--- src/rtl/dmem_arbiter_if.sv ---
// Bundle of both requester handshakes, the data-memory port and arbiter status.
// The arbiter takes the slave view; requesters plus memory take the master view.
interface dmem_arbiter_if #(
    parameter int ADDR_W = 7,
    parameter int DATA_W = 8
);
    logic              req0_valid;
    logic              req0_write;
    logic [ADDR_W-1:0] req0_addr;
    logic [DATA_W-1:0] req0_wdata;
    logic              req0_ready;
    logic              rsp0_valid;
    logic [DATA_W-1:0] rsp0_rdata;

    logic              req1_valid;
    logic              req1_write;
    logic [ADDR_W-1:0] req1_addr;
    logic [DATA_W-1:0] req1_wdata;
    logic              req1_ready;
    logic              rsp1_valid;
    logic [DATA_W-1:0] rsp1_rdata;

    logic [ADDR_W-1:0] mem_line;
    logic [DATA_W-1:0] mem_in;
    logic              mem_read;
    logic              mem_write;
    logic [DATA_W-1:0] mem_out;

    logic              busy;
    logic              last_grant;

    modport slave (
        input  req0_valid, req0_write, req0_addr, req0_wdata,
        input  req1_valid, req1_write, req1_addr, req1_wdata,
        input  mem_out,
        output req0_ready, rsp0_valid, rsp0_rdata,
        output req1_ready, rsp1_valid, rsp1_rdata,
        output mem_line, mem_in, mem_read, mem_write,
        output busy, last_grant
    );

    modport master (
        output req0_valid, req0_write, req0_addr, req0_wdata,
        output req1_valid, req1_write, req1_addr, req1_wdata,
        output mem_out,
        input  req0_ready, rsp0_valid, rsp0_rdata,
        input  req1_ready, rsp1_valid, rsp1_rdata,
        input  mem_line, mem_in, mem_read, mem_write,
        input  busy, last_grant
    );
endinterface

--- src/rtl/dmem_arbiter.sv ---
// Two-requester round-robin sequencer for the single-port 128x8 data memory:
// one access in flight, registered one-cycle strobes, response after READ_LAT.
module dmem_arbiter #(
    parameter int ADDR_W   = 7,
    parameter int DATA_W   = 8,
    parameter int READ_LAT = 1
) (
    input logic           clk,
    input logic           rst,
    dmem_arbiter_if.slave bus
);
    localparam logic [1:0] S_IDLE    = 2'd0;
    localparam logic [1:0] S_ACCESS  = 2'd1;
    localparam logic [1:0] S_WAIT    = 2'd2;
    localparam logic [1:0] S_RESP    = 2'd3;
    localparam logic [1:0] WAIT_INIT = 2'(READ_LAT - 1);

    logic [1:0]        r_state;
    logic              r_owner;
    logic              r_last_grant;
    logic              r_write;
    logic              r_busy;
    logic [1:0]        r_wait_cnt;
    logic [ADDR_W-1:0] r_mem_line;
    logic [DATA_W-1:0] r_mem_in;
    logic              r_mem_read;
    logic              r_mem_write;
    logic              r_rsp0_valid;
    logic              r_rsp1_valid;
    logic [DATA_W-1:0] r_rsp0_rdata;
    logic [DATA_W-1:0] r_rsp1_rdata;

    logic              w_idle;
    logic              w_grant;
    logic              w_accept;
    logic              w_write;
    logic [ADDR_W-1:0] w_addr;
    logic [DATA_W-1:0] w_wdata;
    logic              w_rsp_fire;
    logic [DATA_W-1:0] w_rsp_data;

    // On a tie, the requester that did not win last time goes next.
    // NOTE: selection is built from continuous assigns only, so no latch can be inferred.
    assign w_idle   = (r_state == S_IDLE);
    assign w_grant  = (bus.req0_valid && bus.req1_valid) ? ~r_last_grant : bus.req1_valid;
    assign w_accept = w_idle && (bus.req0_valid || bus.req1_valid);
    assign w_write  = w_grant ? bus.req1_write : bus.req0_write;
    assign w_addr   = w_grant ? bus.req1_addr  : bus.req0_addr;
    assign w_wdata  = w_grant ? bus.req1_wdata : bus.req0_wdata;

    assign bus.req0_ready = w_accept && !w_grant;
    assign bus.req1_ready = w_accept &&  w_grant;

    // Response is produced straight out of ACCESS for writes, out of the last WAIT cycle for reads.
    assign w_rsp_fire = ((r_state == S_ACCESS) && r_write) ||
                        ((r_state == S_WAIT) && (r_wait_cnt == 2'd0));
    assign w_rsp_data = r_write ? '0 : bus.mem_out;

    // NOTE: all state uses non-blocking assignments so every register sees pre-edge values.
    always_ff @(posedge clk) begin
        if (rst) begin
            r_state      <= S_IDLE;
            r_owner      <= 1'b0;
            r_last_grant <= 1'b1;
            r_write      <= 1'b0;
            r_busy       <= 1'b0;
            r_wait_cnt   <= 2'd0;
            r_mem_line   <= '0;
            r_mem_in     <= '0;
            r_mem_read   <= 1'b0;
            r_mem_write  <= 1'b0;
            r_rsp0_valid <= 1'b0;
            r_rsp1_valid <= 1'b0;
            r_rsp0_rdata <= '0;
            r_rsp1_rdata <= '0;
        end else begin
            r_mem_read   <= 1'b0;
            r_mem_write  <= 1'b0;
            r_rsp0_valid <= 1'b0;
            r_rsp1_valid <= 1'b0;

            case (r_state)
                S_IDLE: begin
                    if (w_accept) begin
                        r_owner      <= w_grant;
                        r_last_grant <= w_grant;
                        r_write      <= w_write;
                        r_mem_line   <= w_addr;
                        r_mem_in     <= w_wdata;
                        r_mem_write  <= w_write;
                        r_mem_read   <= !w_write;
                        r_busy       <= 1'b1;
                        r_state      <= S_ACCESS;
                    end
                end
                S_ACCESS: begin
                    r_wait_cnt <= WAIT_INIT;
                    r_state    <= r_write ? S_RESP : S_WAIT;
                end
                S_WAIT: begin
                    if (r_wait_cnt == 2'd0) begin
                        r_state <= S_RESP;
                    end else begin
                        r_wait_cnt <= r_wait_cnt - 2'd1;
                    end
                end
                default: begin
                    r_busy  <= 1'b0;
                    r_state <= S_IDLE;
                end
            endcase

            if (w_rsp_fire) begin
                r_rsp0_valid <= !r_owner;
                r_rsp1_valid <=  r_owner;
                if (r_owner) begin
                    r_rsp1_rdata <= w_rsp_data;
                end else begin
                    r_rsp0_rdata <= w_rsp_data;
                end
            end
        end
    end

    assign bus.mem_line   = r_mem_line;
    assign bus.mem_in     = r_mem_in;
    assign bus.mem_read   = r_mem_read;
    assign bus.mem_write  = r_mem_write;
    assign bus.rsp0_valid = r_rsp0_valid;
    assign bus.rsp1_valid = r_rsp1_valid;
    assign bus.rsp0_rdata = r_rsp0_rdata;
    assign bus.rsp1_rdata = r_rsp1_rdata;
    assign bus.busy       = r_busy;
    assign bus.last_grant = r_last_grant;
endmodule

--- src/flat_wrapper.sv ---
// flat-port wrapper written by rule: the top's interface ports become plain ports
module dmem_arbiter_flat 
#(
    parameter int ADDR_W   = 7,
    parameter int DATA_W   = 8,
    parameter int READ_LAT = 1
)
  (clk, rst, bus_req0_valid, bus_req0_write, bus_req0_addr, bus_req0_wdata, bus_req1_valid, bus_req1_write, bus_req1_addr, bus_req1_wdata, bus_mem_out, bus_req0_ready, bus_rsp0_valid, bus_rsp0_rdata, bus_req1_ready, bus_rsp1_valid, bus_rsp1_rdata, bus_mem_line, bus_mem_in, bus_mem_read, bus_mem_write, bus_busy, bus_last_grant);
  dmem_arbiter_if #(.ADDR_W(ADDR_W), .DATA_W(DATA_W)) bus_i ();
  input logic clk;
  input logic rst;
  input wire logic [$bits(bus_i.req0_valid)-1:0] bus_req0_valid;
  input wire logic [$bits(bus_i.req0_write)-1:0] bus_req0_write;
  input wire logic [$bits(bus_i.req0_addr)-1:0] bus_req0_addr;
  input wire logic [$bits(bus_i.req0_wdata)-1:0] bus_req0_wdata;
  input wire logic [$bits(bus_i.req1_valid)-1:0] bus_req1_valid;
  input wire logic [$bits(bus_i.req1_write)-1:0] bus_req1_write;
  input wire logic [$bits(bus_i.req1_addr)-1:0] bus_req1_addr;
  input wire logic [$bits(bus_i.req1_wdata)-1:0] bus_req1_wdata;
  input wire logic [$bits(bus_i.mem_out)-1:0] bus_mem_out;
  output wire logic [$bits(bus_i.req0_ready)-1:0] bus_req0_ready;
  output wire logic [$bits(bus_i.rsp0_valid)-1:0] bus_rsp0_valid;
  output wire logic [$bits(bus_i.rsp0_rdata)-1:0] bus_rsp0_rdata;
  output wire logic [$bits(bus_i.req1_ready)-1:0] bus_req1_ready;
  output wire logic [$bits(bus_i.rsp1_valid)-1:0] bus_rsp1_valid;
  output wire logic [$bits(bus_i.rsp1_rdata)-1:0] bus_rsp1_rdata;
  output wire logic [$bits(bus_i.mem_line)-1:0] bus_mem_line;
  output wire logic [$bits(bus_i.mem_in)-1:0] bus_mem_in;
  output wire logic [$bits(bus_i.mem_read)-1:0] bus_mem_read;
  output wire logic [$bits(bus_i.mem_write)-1:0] bus_mem_write;
  output wire logic [$bits(bus_i.busy)-1:0] bus_busy;
  output wire logic [$bits(bus_i.last_grant)-1:0] bus_last_grant;
  assign bus_i.req0_valid = bus_req0_valid;
  assign bus_i.req0_write = bus_req0_write;
  assign bus_i.req0_addr = bus_req0_addr;
  assign bus_i.req0_wdata = bus_req0_wdata;
  assign bus_i.req1_valid = bus_req1_valid;
  assign bus_i.req1_write = bus_req1_write;
  assign bus_i.req1_addr = bus_req1_addr;
  assign bus_i.req1_wdata = bus_req1_wdata;
  assign bus_i.mem_out = bus_mem_out;
  assign bus_req0_ready = bus_i.req0_ready;
  assign bus_rsp0_valid = bus_i.rsp0_valid;
  assign bus_rsp0_rdata = bus_i.rsp0_rdata;
  assign bus_req1_ready = bus_i.req1_ready;
  assign bus_rsp1_valid = bus_i.rsp1_valid;
  assign bus_rsp1_rdata = bus_i.rsp1_rdata;
  assign bus_mem_line = bus_i.mem_line;
  assign bus_mem_in = bus_i.mem_in;
  assign bus_mem_read = bus_i.mem_read;
  assign bus_mem_write = bus_i.mem_write;
  assign bus_busy = bus_i.busy;
  assign bus_last_grant = bus_i.last_grant;
  dmem_arbiter #(.ADDR_W(ADDR_W), .DATA_W(DATA_W), .READ_LAT(READ_LAT)) u_core (.clk(clk), .rst(rst), .bus(bus_i));
endmodule
--- config.mk ---
export PLATFORM = asap7
export DESIGN_NAME = dmem_arbiter_flat
export DESIGN_NICKNAME = d
export VERILOG_FILES = /design/src/rtl/dmem_arbiter_if.sv /design/src/rtl/dmem_arbiter.sv /design/src/flat_wrapper.sv
export SDC_FILE = /design/constraint.sdc
export NUM_CORES = 1
export LEC_CHECK = 0
export ABC_AREA = 1
export BUFFER_PORTS_ARGS = -buffer_cell BUFx2_ASAP7_75t_R
export CORE_MARGIN = 1
export CORE_UTILIZATION = 32
export CORNER = BC
export DETAILED_ROUTE_END_ITERATION = 10
export PLACE_DENSITY = 0.62
export SETUP_SLACK_MARGIN = 15.0
export SLEW_MARGIN = 10
export SYNTH_ARGS = -nofsm -noshare
export SYNTH_HDL_FRONTEND = slang
export SYNTH_SLANG_ARGS = --single-unit
--- constraint.sdc ---
# times in ps, capacitances in fF
create_clock -name clk -period 165 [get_ports clk]
set_input_delay 33 -clock clk [delete_from_list [all_inputs] [get_ports clk]]
set_output_delay 33 -clock clk [all_outputs]
set_load 3 [all_outputs]
==> impl_metrics.toml <==
[die]
die-area_sq_um = 158
initial_core_util_pct = 33.1
die_x_microns = 12.6
fp-row-count = 38
core_sq_um = 107
die_h_microns = 12.6
io_pins = 83

[place]
io_buffers = 82
dpl_worst_slack_ps = 6.18
dp_hpwl_microns = 571
place_congestion = 0.525

[clock_network]
root_buffer = "BUFx2"
cts_max_level = 2
clock_path_buffers = 2
clk_pin_slew_ps = 30
hold_buffers = 0
numCtsBuffers = 5
cts_sinks = 43
clkLatencyLatePin_ps = 40
tritoncts = "done"

[min_path]
min_from = "bus_req1_write"
hold_path_end = "u_core.bus.mem_write"
hold_path.class = "input port to register"
worstHoldPathCells = 3

[run_status]
violations = "negative setup slack"
status = "complete, but fails checks"

[final_layout]
syn2layout_area_growth_pct = 49.0
diodes = 0
final_core_util_pct = 49.4
fillerInstances = 578
layout-drive-gt1-share_pct = 51.0
nets = 484

[timing]
min_period_ps = 187
rsz0062_at_grt = "yes"
worstMarginPinSlew_ps = 52.7
slew_violations = 0
post-route-period-util_pct = 113
fin_worst_skew_ps = 2.93
relSlewSlack_pct = 83.5
fin_ws_ps = -22.0
finalHoldViolations = 0
setup_viol = 10
max_freq_ghz = 5.35

[yosys]
syn_inst = 310
ys_seq_area_share_pct = 35.2
syn_nets = 354
yosysTopAreaCell = "DFFHQNx1"
synth.distinct_cells = 22
yosys_warnings = 1
avgSynthCellArea_sq_um = 0.115
ys_seq_elements = 43
synth_area_sq_um = 35.6
synth_area_leaders = "DFFHQNx1, AOI21x1, OAI21x1, NOR2x1, INVx1"
synth_top_area_share_pct = 35.2

[global_route]
grt_first_pass_wirelength_microns = 1320
grt_max_degree = 24
grt_pass1_vias = 2778
grt_usage_pct = 6.27
grt.overflow.total = 0

[flow_run]
cap_violations = 0

[setup_path]
start_kind = "register"
arrival_ps = 154
cp_data_required_time_ps = 132
worstPathMaxFanout = 3
reg2reg_slack_ps = -3
worstSetupEndpointType = "primary output"
r2r_start = "u_core.r_state[0]"
critPathKind = "register to primary output"
reg2reg_to = "u_core.bus.rsp1_rdata[4]"
reg2reg_depth = 7

[power_and_ir_drop]
vdd_drop_max_v = 0.00896
seqPwrFrac_pct = 30.4
internal-power_mw = 1.08
leakage_nw = 34.8
power_density_nw_per_um2 = 33200
net-switching-power_uw = 682
p_comb_share_pct = 53.3
switching_share_pct = 38.7
p_clk_share_pct = 16.3

[route]
initialDrtViolationCount = 14
drc = 0
ant_nets = 0
wl_microns = 820
vias_per_cell = 5.42
vias = 2802
wl_per_cell_microns = 1.59
first_pass_iters = 2
[routing by layer]
layer	share of wire, %	wire (microns)	global-route usage (%)
M2	41	337	14.1
M3	46	381	12.1
M4	8.0	66	2.40
M5	4.3	35	2.00
M6	0	0	0
M7	0	0	0
[cells in the final DEF, fill, tap and decap left out, types with 2 or more instances in the layout]
| master | count |
|---|---|
| BUFx2 | 79 |
| INVx1 | 61 |
| DFFHQNx1 | 42 |
| BUFx3 | 38 |
| AOI21x1 | 35 |
| OAI21x1 | 35 |
| NOR2x2 | 28 |
| NOR2x1 | 20 |
| BUFx6f | 20 |
| AND2x2 | 17 |
| NAND2x1 | 16 |
| NAND2x2 | 14 |
| INVx2 | 11 |
| BUFx12f | 5 |
| AND2x4 | 3 |
| INVx3 | 2 |
| AO21x1 | 2 |
| OR3x1 | 2 |
| BUFx4f | 2 |
[per-stage QoR]
stage	std cells	hold WS [ps]	total power [mW]	TNS [ps]	cell area, sq um
after floorplan	310	41.5	1.07	0	36.1
after global placement	475	41.9	1.24	0	45.0
after detailed placement	475	42.3	1.24	0	45.0
after CTS	503	9.87	1.70	-43.4	50.9
after global routing	517	10.3	1.82	-200	53.1
final	517	11.7	1.76	-59.5	53.1
[timing repair]
item / in CTS / in global routing
cloned: 4 / 1
resized for setup: 68 / 22
pin swaps: 65 / 19
setup endpoints to repair: 36 / 55
setup buffers: 16 / 13
[area by class of cell]
cell class	count	area, sq um	share of cell area [%]
clock buffer	8	1.04	1.95
multi-input combinational	176	20.3	38.3
timing repair inverter	1	0.321	0.604
sequential	43	12.6	23.7
inverter	76	3.69	6.95
timing repair buffer	137	12.9	24.4
tap	76	2.22	4.18
[registers in the layout, summed over array words and instances (netlist names)]
name,flops
u_core.r_state,2
u_core.bus.mem_line,7
u_core.bus.rsp0_rdata,8
u_core.r_wait_cnt,2
u_core.bus.mem_in,8
u_core.r_write,1
u_core.bus.mem_read,1
u_core.bus.mem_write,1
u_core.bus.rsp0_valid,1
u_core.r_owner,1
u_core.bus.rsp1_rdata,8
u_core.bus.rsp1_valid,1
u_core.bus.last_grant,1
u_core.bus.busy,1
[logic make-up after synthesis]
kind of cell / Yosys count / synth area share [%]
AOI/OAI and AO/OA: 74 / 24.2
buffers and inverters: 91 / 14.0
and+or+nand+nor: 102 / 26.6
DFF: 43 / 35.2
[cells in the mapped netlist]
cell and n:
AND2x2 18, AO21x1 2, BUFx2 6, DFFHQNx1 43, BUFx3 3, AND2x4 2
OR3x1 2, INVx2 5, BUFx6f 5, INVx3 2, NAND3x1 1, BUFx4 1
AOI211x1 1, OAI21x1 35, INVx1 69, NOR2x1 46, NOR2x2 2, NAND2x1 27
NOR3x1 1, NAND2x2 3, AOI21x1 35, OA21x2 1
[worst max-delay path by stage]
stage          depth (start not counted)  slack [ps]                   from                        to
6_report                               7         -22  u_core.bus.last_grant            bus_req1_ready
4_1_cts                                7         -22  u_core.bus.last_grant            bus_req1_ready
3_3_place_gp                           6           8         bus_req0_valid            bus_req1_ready
5_1_grt                                7         -29  u_core.bus.last_grant            bus_req1_ready
2_1_floorplan                          5           2  u_core.bus.last_grant            bus_req0_ready
3_5_place_dp                           7           6      u_core.r_state[0]  u_core.bus.rsp1_rdata[1]
[worst max-delay path, cell delays in order (launching register included)]
cell and delay (ps):
DFFHQNx1 44, INVx3 10, NAND2x2 9, NAND2x2 12, INVx2 8, NAND2x2 10
INVx2 7, BUFx6f 13
[power by group through the flow]
stage               sequential [mW]  clock [mW]  combinational, mW
global route                  0.540       0.300              0.976
CTS                           0.532       0.291              0.881
finish                        0.537       0.287              0.940
detailed placement            0.551           0              0.687
global placement              0.551           0              0.685
floorplan                     0.546           0              0.529
Power figures use the tool's default switching activity.
